[config.mk]
export PLATFORM = ihp-sg13g2
export DESIGN_NAME = keypad_regs
export DESIGN_NICKNAME = d
export VERILOG_FILES = /design/src/rtl/keypad_pkg.sv /design/src/rtl/key_debounce.sv /design/src/rtl/keypad_regs.sv
export SDC_FILE = /design/constraint.sdc
export NUM_CORES = 1
export LEC_CHECK = 0
export BUFFER_PORTS_ARGS = -buffer_cell sg13g2_buf_4
export CORE_ASPECT_RATIO = 1.1
export CORE_MARGIN = 30
export CORE_UTILIZATION = 56
export CTS_BUF_LIST = sg13g2_buf_8
export DETAILED_ROUTE_END_ITERATION = 16
export PLACE_DENSITY = 0.93
export SLEW_MARGIN = 30
export SYNTH_ARGS = -nofsm -noshare
export SYNTH_HDL_FRONTEND = slang
export SYNTH_HIERARCHICAL = 1
export SYNTH_SLANG_ARGS = --single-unit
[constraint.sdc]
create_clock -name clk -period 1 [get_ports clk]
set_input_delay 0.1 -clock clk [delete_from_list [all_inputs] [get_ports clk]]
set_output_delay 0.1 -clock clk [all_outputs]
set_load 0.01 [all_outputs]
[src/rtl/keypad_pkg.sv]
// keypad_pkg: key indices, KEYCNT field positions and reset values for the GBA keypad block
package keypad_pkg;
   localparam int KEY_A      = 0;
   localparam int KEY_B      = 1;
   localparam int KEY_SELECT = 2;
   localparam int KEY_START  = 3;
   localparam int KEY_RIGHT  = 4;
   localparam int KEY_LEFT   = 5;
   localparam int KEY_UP     = 6;
   localparam int KEY_DOWN   = 7;
   localparam int KEY_R      = 8;
   localparam int KEY_L      = 9;
   localparam int NUM_KEYS   = 10;
   localparam int KEYCNT_IRQ_EN = 14;
   localparam int KEYCNT_AND    = 15;
   localparam logic [15:0] KEYINPUT_RST = 16'h03FF;
   localparam logic [15:0] KEYCNT_RST   = 16'h0000;
endpackage

[src/rtl/key_debounce.sv]
// key_debounce: synchroniser chain plus stability counter for one active-low key
//   clk, rst : clock, synchronous active-high reset
//   i_key_n  : raw key level (0 = pressed)
//   o_k      : debounced key level, resets to 1 (released)
module key_debounce #(
   parameter int SYNC_STAGES   = 2,
   parameter int STABLE_CYCLES = 4
) (
   input  logic clk,
   input  logic rst,
   input  logic i_key_n,
   output logic o_k
);
   localparam int CW = $clog2(STABLE_CYCLES) + 1;
   logic [SYNC_STAGES-1:0] r_sync;
   logic [CW-1:0]          r_cnt;
   logic                   r_k;
   logic                   w_s;
   assign w_s = r_sync[SYNC_STAGES-1];
   assign o_k = r_k;
   always_ff @(posedge clk) begin
      if (rst) begin
         r_sync <= '1;
         r_cnt  <= '0;
         r_k    <= 1'b1;
      end else begin
         r_sync[0] <= i_key_n;
         for (int j = 1; j < SYNC_STAGES; j++) r_sync[j] <= r_sync[j-1];
         // the counter only runs while the synchronised level disagrees with k
         if (w_s == r_k) r_cnt <= '0;
         else if (r_cnt == CW'(STABLE_CYCLES - 1)) begin
            r_k   <= w_s;
            r_cnt <= '0;
         end else r_cnt <= r_cnt + 1'b1;
      end
   end
endmodule

[src/rtl/keypad_regs.sv]
// keypad_regs: KEYINPUT/KEYCNT registers with per-key debounce and keypad IRQ pulse
//   clk, rst   : clock, synchronous active-high reset
//   key_n      : raw active-low key vector (A,B,Select,Start,Right,Left,Up,Down,R,L)
//   io_sel/io_addr/io_wr/io_be/io_wdata : halfword bus (addr 0 = KEYINPUT, 1 = KEYCNT)
//   io_rdata   : registered read data, 1-cycle latency
//   irq_keypad : one-cycle pulse on a rising edge of the enabled KEYCNT condition
//   keys_dbg   : debounced key vector
module keypad_regs
   import keypad_pkg::*;
#(
   parameter int SYNC_STAGES   = 2,
   parameter int STABLE_CYCLES = 4
) (
   input  logic        clk,
   input  logic        rst,
   input  logic [9:0]  key_n,
   input  logic        io_sel,
   input  logic        io_addr,
   input  logic        io_wr,
   input  logic [1:0]  io_be,
   input  logic [15:0] io_wdata,
   output logic [15:0] io_rdata,
   output logic        irq_keypad,
   output logic [9:0]  keys_dbg
);
   logic [NUM_KEYS-1:0] w_k, w_hit;
   logic [NUM_KEYS-1:0] r_sel;
   logic                r_en, r_and, r_cond_q, r_irq;
   logic [15:0]         r_rdata;
   logic [15:0]         w_keycnt, w_keyinput;
   logic                w_wr_cnt, w_cond, w_live;
   for (genvar i = 0; i < NUM_KEYS; i++) begin : g_key
      key_debounce #(
         .SYNC_STAGES  (SYNC_STAGES),
         .STABLE_CYCLES(STABLE_CYCLES)
      ) u_db (
         .clk    (clk),
         .rst    (rst),
         .i_key_n(key_n[i]),
         .o_k    (w_k[i])
      );
   end
   assign w_keyinput = {6'b0, w_k};
   assign w_keycnt   = {r_and, r_en, 4'b0, r_sel};
   assign w_wr_cnt   = io_sel && io_wr && io_addr;
   assign w_hit      = ~w_k & r_sel;
   // an empty mask must never satisfy AND mode
   assign w_cond     = r_and ? (r_sel != '0) && (w_hit == r_sel) : |w_hit;
   assign w_live     = w_cond && r_en;
   assign io_rdata   = r_rdata;
   assign irq_keypad = r_irq;
   assign keys_dbg   = w_k;
   always_ff @(posedge clk) begin
      if (rst) begin
         r_sel    <= KEYCNT_RST[9:0];
         r_en     <= KEYCNT_RST[KEYCNT_IRQ_EN];
         r_and    <= KEYCNT_RST[KEYCNT_AND];
         r_rdata  <= 16'h0000;
         r_cond_q <= 1'b0;
         r_irq    <= 1'b0;
      end else begin
         if (w_wr_cnt && io_be[0]) r_sel[7:0] <= io_wdata[7:0];
         if (w_wr_cnt && io_be[1]) begin
            r_sel[9:8] <= io_wdata[9:8];
            r_en       <= io_wdata[KEYCNT_IRQ_EN];
            r_and      <= io_wdata[KEYCNT_AND];
         end
         if (io_sel && !io_wr) r_rdata <= io_addr ? w_keycnt : w_keyinput;
         r_cond_q <= w_live;
         r_irq    <= w_live && !r_cond_q;
      end
   end
endmodule

# == Word level (Yosys, flattened, before mapping) ==
# Cells that the tools add are included.
# Widths: inputs -> output; s select.
# word_totals
regBits,90
latch_bits,0
ramBits,0
mem_bits_ro,0
output_inout_bits,27
wordCells,114
memories,0
# op_classes
addsub,10
mul,0
div_mod_pow,0
n_lt_le_gt_ge,0
n_eq_ne,21
shifts,0
mux,2
n_bitwise,12
reduce_logical,32
# ops
op,count
$add 3x1->3 const B,10
$eq 3x2->1 const B,10
$reduce_or 3->1,10
$reduce_and 2->1,10
$mux 16,1
$and 10x10->10,1
$eq 1x1->1,10
$eq 10x10->1,1
$not 1->1,10
$not 10->10,1
$reduce_bool 10->1,1
$reduce_or 10->1,1
$logic_and 1x1->1,8
$logic_not 1->1,2
$mux 1,1

# == Depth between registers and ports, before layout ==
# Gate-level depths: netlist of the first run.
# logic_depth
word_depth,7
depth_mapped,6
depth_no_buf,4

# == By module ==
# The synthesis of the first run kept the hierarchy.
# by_module_without_submodules
module,instances,cells_per_inst,area_per_inst_um2,seq_area_each_um2
key_debounce,10,20,451.8,293.9
keypad_regs,1,162,2512.7,1273.7

# == Worst setup path before layout of the first run ==
# No wires, ideal clock.
# synth_timing
path_kind,reg2reg
from,reg g_key[8].u_db.r_k
to,"reg r_irq, in the netlist irq_keypad"
setup_time_ns,0.123
arrival_ns,0.638
required_ns,0.877
path_slack_ns,0.239
stages_incl_launch_ff,5
path_buffers,0
period_less_slack_ns,0.761
cell_sequence,dfrbpq_1 -> inv_1 -> a221oi_1 -> and4_1 -> nor4_1
# synth_via
elab_chain_cells,7
word_cells_on_any_way,8
classes_between,1 x eq/ne; 1 x mux; 2 x bitwise; 4 x reduce/logical
# synth_rtl
item,line,text
from (decl),key_debounce.sv:17,logic r_k;
from (signal assigned),key_debounce.sv:32,r_k <= w_s;
$not 10->10 *,keypad_regs.sv:46,assign w_hit = ~w_k & r_sel;
$and 10x10->10 *,keypad_regs.sv:46,
$eq 10x10->1,keypad_regs.sv:48,assign w_cond = r_and ? (r_sel != '0) && (w_hit == r_sel) : |w_hit;
$logic_and 1x1->1,keypad_regs.sv:48,
$mux 1 *,keypad_regs.sv:48,
$logic_and 1x1->1 *,keypad_regs.sv:49,assign w_live = w_cond && r_en;
$logic_and 1x1->1 *,keypad_regs.sv:70,r_irq <= w_live && !r_cond_q;
to (signal assigned),keypad_regs.sv:70,
to (decl),keypad_regs.sv:28,"logic r_en, r_and, r_cond_q, r_irq;"
# Every way passes the cells marked *; elsewhere a longest branch is shown, timed or not.
# A chain may end at the register's enable or synchronous reset.

# == Worst setup path in the final report of the first run ==
# layout_timing
from,reg r_sel[8]
to,"reg r_irq, in the netlist irq_keypad"
# layout_via
elab_chain_cells,6
word_cells_on_any_way,8
classes_between,1 x eq/ne; 1 x mux; 1 x bitwise; 5 x reduce/logical
# layout_rtl
item,line,text
from (decl),keypad_regs.sv:27,logic [NUM_KEYS-1:0] r_sel;
from (signal assigned),keypad_regs.sv:55,r_sel <= KEYCNT_RST[9:0];
from (signal assigned),keypad_regs.sv:64,r_sel[9:8] <= io_wdata[9:8];
$and 10x10->10,keypad_regs.sv:46,
$eq 10x10->1,keypad_regs.sv:48,
$logic_and 1x1->1,keypad_regs.sv:48,
$mux 1 *,keypad_regs.sv:48,
$logic_and 1x1->1 *,keypad_regs.sv:49,
$logic_and 1x1->1 *,keypad_regs.sv:70,
# Marks and branches as above.

==> metrics.cfg, run 1 <==
[cts]
cts_setup_buffers=0
ctsResizeCount=0
clk_latency_ns=0.23
cts_sinks=86
path_clk_slew_ns=0.03
cts_buffer_depth=2
root_buffer=buf_8
cts_buffers=17
htree_levels=4
postCtsHoldBufs=0
cts_tree=built

[yosys]
syn_area_per_cell_um2=19.4
synth_top_area_share_pct=59.9
synth.area.top_cells=dfrbpq_1 60%, or2_1 5.2%, mux2_1 4.9%
ys_types=27
yosysSeqAreaShare_pct=59.9
synth-seq-cells=86
syn_inst=362
yosysWarnings=13
synth_ff_type=dfrbpq_1
yosys.area.top_type=dfrbpq_1
syn_area_um2=7030

[global_routing]
antenna_found_initial=0
overflow=0
grt_pass1_vias=2794
grt_max_degree=17
grt_usage_pct=5.68
grt_pass1_wl_um=18600

[timing]
hold_viol=0
post-route-period-util_pct=88.7
setup_violations=0
worst_slack_ns=0.113
fin_tns_setup_ns=0
slew_violations=0
timing.hold.ws_ns=0.0488
worst_slew_margin_rel_pct=88.7
worstMarginPinSlew_ns=0.283
clock.fmax_mhz=1130
skew_ns=0.00577
rsz0062_at_grt=no
drv_fanout=1
min_period_ns=0.887

[drt]
via_count=2867
vias_per_cell=5.38
drt-total-wl_um=12200
drt_iter0_markers=176
drc=0
drtPass1Iterations=4
ant_nets=0
routedWlPerCell_um=22.9

[setup_path]
crit_path_max_fanout=5
ff2ff_setup_slack_ns=0.11
worstSetupStartpointType=flop
worst_ep_required_time_ns=1.11
path_class=reg2reg
worst_ep_arrival_time_ns=0.99
critPathCaptureType=flop

[power]
leakage_nw=286
clockPowerShare_pct=30.0
power.switching_mw=1.06
peakVddDrop_uv=13400
power_mw=7.10
seq_power_share_pct=65.5
powerDensity_nw_per_um2=798
swShare_pct=14.9
p_int_mw=6.04
pwr-share-comb_pct=4.5

[floorplanning]
nWellTaps=0
core_um2=12500
num_io_pins=60
dieArea_um2=29600
rows=31
die_w_um=167
fp.dieH_um=178
start_util_pct=56.3

[final_layout]
syn_to_final_growth_pct=26.5
final_util_pct=71.2
drive_gt1_share_pct=15.2
antenna_cells=0
nNetsFinal=558

[placed_design]
dpl.hpwl_um=9690
dpl_worst_slack_ns=0.0700
port_buffers=51
gp_congestion=0.507

[run]
maxCapViolations=0

[min_path]
hold_class=in2reg

[outcome]
status=finished with violations
violations=fanout limit

-- metal layers --
| layer | global-route usage (%) | wire (um) | up-vias |
|---|---|---|---|
| Metal1 | - | - | 1526 |
| Metal5 | 0 | 0 | - |
| Metal4 | 0.0612 | 632 | 0 |
| Metal2 | 16.8 | 7180 | 1245 |
| Metal3 | 7.16 | 4380 | 96 |
-- per-stage QoR --
stage	cell area, um^2	cells
6_report	8890	533
5_1_grt	8890	533
4_1_cts	8890	533
3_5_place_dp	8440	506
3_3_place_gp	8440	506
2_1_floorplan	7600	440
-- layout make-up --
class	instances	area [um^2]
Inverter	17	92.5
Timing Repair Buffer	79	949
Sequential cell	86	4210
Clock inverter	10	54.4
Tie cell	90	653
Fill cell	530	3590
Multi-Input combinational cell	234	2530
Clock buffer	17	401
-- power groups by stage --
| stage | combinational (mW) | clock (mW) | sequential, mW |
|---|---|---|---|
| floorplan | 0.155 | 0 | 4.69 |
| global placement | 0.302 | 0 | 4.69 |
| detailed placement | 0.311 | 0 | 4.69 |
| CTS | 0.313 | 2.17 | 4.65 |
| global route | 0.355 | 2.29 | 4.65 |
| finish | 0.319 | 2.13 | 4.65 |
-- logic make-up (layout without fill, tap and decap cells) --
logic type                Yosys count  in the layout  synth area share [%]
DFF                                86             86                  59.9
other                              12             90                  1.24
AOI/OAI and AO/OA                  25             25                  3.48
buffers and inverters              30            123                  2.84
and+or+nand+nor                   170            170                  23.5
xor gates and xnor gates           20             20                  4.13
muxes                              19             19                  4.90
-- worst max-delay path: stages (launching register included) --
cell	delay (ns)
dfrbpq_1	0.23
nor4_1	0.23
nand4_1	0.16
o21ai_1	0.08
nor4_1	0.07
-- synthesized netlist by cell type (7+ instances only) --
library cell and count:
a21oi_1 10, a22oi_1 7, and2_1 11, buf_1 9, dfrbpq_1 86, inv_1 17
mux2_1 19, nand2_1 23, nand3b_1 10, nor2_1 21, nor2b_1 11, nor3_1 32
nor4_2 10, o21ai_1 7, or2_1 40, tiehi 11, xnor2_1 20
-- state kept, by name, summed over array words and instances (netlist names) --
signal             count
r_and                  1
r_sel                 10
g_key.u_db/o_k        10
g_key.u_db/r_cnt      30
g_key.u_db/r_sync     20
r_en                   1
io_rdata              12
irq_keypad             1
r_cond_q               1
-- placed cells by master (no fill, tap or decap), types with 4 or more instances in the layout --
master,netlist,final
xnor2_1,20,20
nor2_1,21,21
nor3_1,32,32
a21oi_1,10,10
buf_8,0,17
buf_1,9,25
dfrbpq_1,86,86
nor2b_1,11,11
inv_1,17,27
nand2_1,23,23
buf_4,1,51
o21ai_1,7,7
tiehi,11,86
mux2_1,19,19
or2_1,40,40
nand3b_1,10,10
nor4_2,10,10
and2_1,11,11
a22oi_1,7,7
tielo,1,4
-- final timing paths --
kind / start / end / cells past startpoint
setup reg to reg: r_sel[8]$_SDFFE_PP0P_ / irq_keypad$_SDFF_PP0_ / 4
hold reg to reg: r_cond_q$_SDFF_PP0_ / irq_keypad$_SDFF_PP0_ / 1
setup / recovery: r_sel[8]$_SDFFE_PP0P_ / irq_keypad$_SDFF_PP0_ / 4
hold / removal: io_wdata[6] / r_sel[6]$_SDFFE_PP0P_ / 3
(Power assumes the default switching activity.)
==> inputs of run 2 (changes only) <==
Settings changed: HOLD_SLACK_MARGIN set to 0.05, SLEW_MARGIN 30 to 20.
==> metrics.cfg, run 2 (synthesis gave the netlist of run 1 again) <==
[drt]
via_count=3023
drt-total-wl_um=13400
routedWlPerCell_um=24.4
drt_iter0_markers=242
ant_nets=0
vias_per_cell=5.51
drc=0
drtPass1Iterations=4

[global_routing]
use_metal3_pct=7.59
grt_pass1_vias=2943
grt_pass1_wl_um=20100
overflow=0
globalRoutemetal4Util_pct=0.153
grt_usage_pct=6.16
grt_max_degree=17
use_metal2_pct=18.3
antenna_found_initial=0
top_usage_layer=Metal2

[setup_path]
crit_top_cell=nor4_1
slowest_stage=nor4_1
r2r_end=irq_keypad$_SDFF_PP0_
startpoint=r_sel[8]$_SDFFE_PP0P_
ff2ff_setup_slack_ns=0.1
critPathCaptureType=flop
cpLargestDelayFamily=simple AND/OR/NAND/NOR gates
path_class=reg2reg
path_buf_inv=0
crit_chain=nor4_1 > nand4_1 > o21ai_1 > nor4_1
worstSetupStartpointType=flop
worst_ep_required_time_ns=1.11
crit_end=irq_keypad$_SDFF_PP0_
reg2reg_depth=4
worst_ep_arrival_time_ns=1.01
r2r_start=r_sel[8]$_SDFFE_PP0P_
worst-path-stages=4
max_stage_delay_ns=0.24
crit_path_max_fanout=5

[placed_design]
gp_congestion=0.507
dpl_worst_slack_ns=0.0700
dpl.hpwl_um=9690
port_buffers=51

[cts]
cts_buffers=17
root_buffer=buf_8
clk_latency_ns=0.23
cts_setup_buffers=0
cts_tree=built
htree_levels=4
cts_sinks=86
path_clk_slew_ns=0.03
cts_buffer_depth=2

[timing]
post-route-period-util_pct=90.1
setup_violations=0
worstMarginPinSlew_ns=0.283
skew_ns=0.00511
min_period_ns=0.901
slew_violations=0
rsz0062_at_grt=no
drv_fanout=1
hold_viol=0
worst_slew_margin_rel_pct=88.7
worst_slack_ns=0.0990
clock.fmax_mhz=1110
fin_tns_setup_ns=0

[final_layout]
drive_gt1_share_pct=14.8
top_register=g_key.u_db/r_cnt
largest_register_ffs=30
antenna_cells=0
nNetsFinal=574
syn_to_final_growth_pct=30.2
mostFrequentLayoutCells=86 x dfrbpq_1, 86 x tiehi, 51 x buf_4
fillCellCount=513

[floorplanning]
num_io_pins=60
die_w_um=167
core_um2=12500
rows=31
fp.dieH_um=178
nWellTaps=0
start_util_pct=56.3
dieArea_um2=29600

[outcome]
violations=fanout limit
status=finished with violations

[power]
leakage_nw=275
powerDensity_nw_per_um2=783
peakVddDrop_uv=12900

[min_path]
hold_class=in2reg

[run]
maxCapViolations=0

## run 2: area by class of cell
cell class	count	area (um^2)	share of cell area [%]
clock buffers	17	401	4.38
inverters	17	92.5	1.01
flip-flops and latches	86	4210	46.0
clock inverters	10	54.4	0.595
multi-input cells	234	2530	27.6
repair buffers	95	1210	13.2
tie cells	90	653	7.13
## run 2: stage by stage
step	instance area, um^2	total power, mW	hold WS [ns]	instances	utilization, %
4_1_cts	9140	7.17	0.0521	548	73.2
3_3_place_gp	8440	4.99	0.237	506	67.6
2_1_floorplan	7600	4.84	0.158	440	-
5_1_grt	9160	7.37	0.0509	549	73.3
3_5_place_dp	8440	5.00	0.247	506	67.6
6_report	9160	7.17	0.0632	549	73.3
## run 2: repair_timing
action                                 CTS  global route
endpoints found under the hold margin   15             1
resized for setup                        0             0
hold buffers                            15             1
## run 2: per-layer routing
layer	vias up	wire length, um
Metal2	1376	8210
Metal5	-	0
Metal1	1559	-
Metal3	88	4690
Metal4	0	476
## run 2: worst min path at each step
stage	from	endpoint	depth (start not counted)
finish	io_wdata[3]	r_sel[3]$_SDFFE_PP0P_	3
global route	io_wdata[3]	r_sel[3]$_SDFFE_PP0P_	3
CTS	io_wdata[4]	r_sel[4]$_SDFFE_PP0P_	3
detailed placement	r_cond_q$_SDFF_PP0_	irq_keypad$_SDFF_PP0_	1
global placement	r_cond_q$_SDFF_PP0_	irq_keypad$_SDFF_PP0_	1
floorplan	rst	g_key[0].u_db/r_cnt[0]$_SDFF_PP0_	1
## run 2: report_power, final
part | internal (mW) | total, mW | switching [mW]
Combinational | 0.187 | 0.367 | 0.180
Sequential | 4.62 | 4.65 | 0.0338
Clock | 1.27 | 2.15 | 0.885
## run 2: worst min-delay path, delay by kind of cell
kind	cells	cell delay (ns)
buffers and inverters	1	0.06
AO/OA/AOI/OAI	1	0.06
AND/OR/NAND/NOR	1	0.04
==> inputs of run 3 (changes only) <==
Settings changed: CORE_UTILIZATION 56 to 40, PLACE_DENSITY 0.93 to 0.73.
==> metrics.cfg, run 3 (synthesis gave the netlist of run 1 again) <==
[final_layout]
top_register=g_key.u_db/r_cnt
antenna_cells=0
nNetsFinal=578
design_area_um2=9200
register_area_um2=4210
syn_to_final_growth_pct=30.8
largest_register_ffs=30
fillCellCount=959
multi_input_area_um2=2530
drive_gt1_share_pct=14.6
mostFrequentLayoutCells=86 x dfrbpq_1, 86 x tiehi, 51 x buf_4

[timing]
skew_ns=0.00302
worst_slew_margin_rel_pct=88.6
slew_violations=0
worst_slack_ns=0.157
hold_viol=0
worstMarginPinSlew_ns=0.286
drv_fanout=1
post-route-period-util_pct=84.3
clock.fmax_mhz=1190
setup_violations=0
fin_tns_setup_ns=0
min_period_ns=0.843
rsz0062_at_grt=no
timing.hold.ws_ns=0.0566

[setup_path]
path_class=reg2reg
crit_path_max_fanout=5
reg2reg_depth=4
critPathCaptureType=flop
worst_ep_required_time_ns=1.11
ff2ff_setup_slack_ns=0.16
worst_ep_arrival_time_ns=0.95
r2r_start=g_key[8].u_db/o_k$_SDFFE_PP1P_
worstSetupStartpointType=flop
r2r_end=irq_keypad$_SDFF_PP0_

[drt]
vias_per_cell=4.97
metal2_length_um=6940
drc=0
drtPass1Iterations=4
wl_metal3_um=4650
metal4WireLength_um=275
drt-total-wl_um=11900
drt_iter0_markers=79
routedWlPerCell_um=21.5
via_count=2750
ant_nets=0

[placed_design]
port_buffers=51
gp_congestion=0.495
dpl.hpwl_um=9470
placed_area_um2=8480
dpl_worst_slack_ns=0.110

[cts]
cts_buffer_depth=2
cts_tree=built
cts_sinks=86
htree_levels=4
cts_buffers=17
path_clk_slew_ns=0.03
root_buffer=buf_8
clk_latency_ns=0.22

[floorplanning]
start_util_pct=41.1
num_io_pins=60
die_w_um=186
fp.dieH_um=199
nWellTaps=0
dieArea_um2=37100
core_um2=17100
rows=36

[global_routing]
antenna_found_initial=0
grt_usage_pct=4.47
overflow=0
grt_pass1_vias=2917
grt_max_degree=17
grt_pass1_wl_um=18600

[run]
maxCapViolations=0

[min_path]
worstHoldPathCells=3
holdPathEnd=r_sel[6]$_SDFFE_PP0P_
hold_class=in2reg
hp-start=io_wdata[6]

[power]
leakage_nw=543
powerDensity_nw_per_um2=777
peakVddDrop_uv=7890

[outcome]
violations=fanout limit
status=finished with violations

[run 3: changes by cell type in the layout (fill, tap and decap cells not counted)]
cell   delta
buf_1     +4
buf_2     -1
buf_8     +1
[run 3: area by class of cell]
| type | count | area share, % |
|---|---|---|
| clock buffer | 17 | 4.36 |
| clock inverter | 10 | 0.592 |
| inverter | 17 | 1.01 |
| multi-input combinational | 234 | 27.5 |
| sequential | 86 | 45.8 |
| tie | 90 | 7.10 |
| timing repair buffer | 99 | 13.6 |
[run 3: how the worst max path moves through the flow]
stage | startpoint | endpoint | slack [ns] | depth (start not counted)
after floorplan | g_key[8].u_db/o_k$_SDFFE_PP1P_ | irq_keypad$_SDFF_PP0_ | 0.24 | 4
after global placement | io_sel | io_rdata[2]$_SDFFE_PP0P_ | 0.14 | 5
after detailed placement | io_sel | io_rdata[0]$_SDFFE_PP0P_ | 0.11 | 5
after CTS | g_key[8].u_db/o_k$_SDFFE_PP1P_ | irq_keypad$_SDFF_PP0_ | 0.15 | 4
after global routing | r_sel[8]$_SDFFE_PP0P_ | irq_keypad$_SDFF_PP0_ | 0.08 | 4
final | g_key[8].u_db/o_k$_SDFFE_PP1P_ | irq_keypad$_SDFF_PP0_ | 0.16 | 4
[run 3: through the flow]
step | std cells | util [%] | total power, mW
after global placement | 509 | 49.5 | 5.00
after detailed placement | 510 | 49.6 | 5.01
final | 553 | 53.8 | 7.15
after global routing | 553 | 53.8 | 7.36
after CTS | 552 | 53.7 | 7.20
after floorplan | 440 | - | 4.84
[run 3: worst max-delay path, cell delays in order (launching register included)]
cell      delay, ns
dfrbpq_1       0.24
inv_1          0.07
a221oi_1       0.16
and4_1         0.19
nor4_1         0.05
[run 3: where the power goes]
group	switching, mW	total (mW)	internal (mW)
sequential	0.0327	4.65	4.62
clock	0.870	2.14	1.27
combinational	0.171	0.363	0.192
total	1.07	7.15	6.08
[run 3: timing repair]
action,4_1_cts,5_1_grt
resized for setup,0,0
setup endpoints to repair,0,0
hold endpoints to repair,15,1
setup buffers,0,0
hold buffers,15,1
[run 3: routing by layer]
| metal | share of wire (%) | track usage [%] | up-vias |
|---|---|---|---|
| Metal3 | 39 | 6.47 | 42 |
| Metal4 | 2.3 | 0 | 0 |
| Metal1 | - | - | 1564 |
| Metal2 | 58 | 12.0 | 1144 |
| Metal5 | 0 | 0 | - |
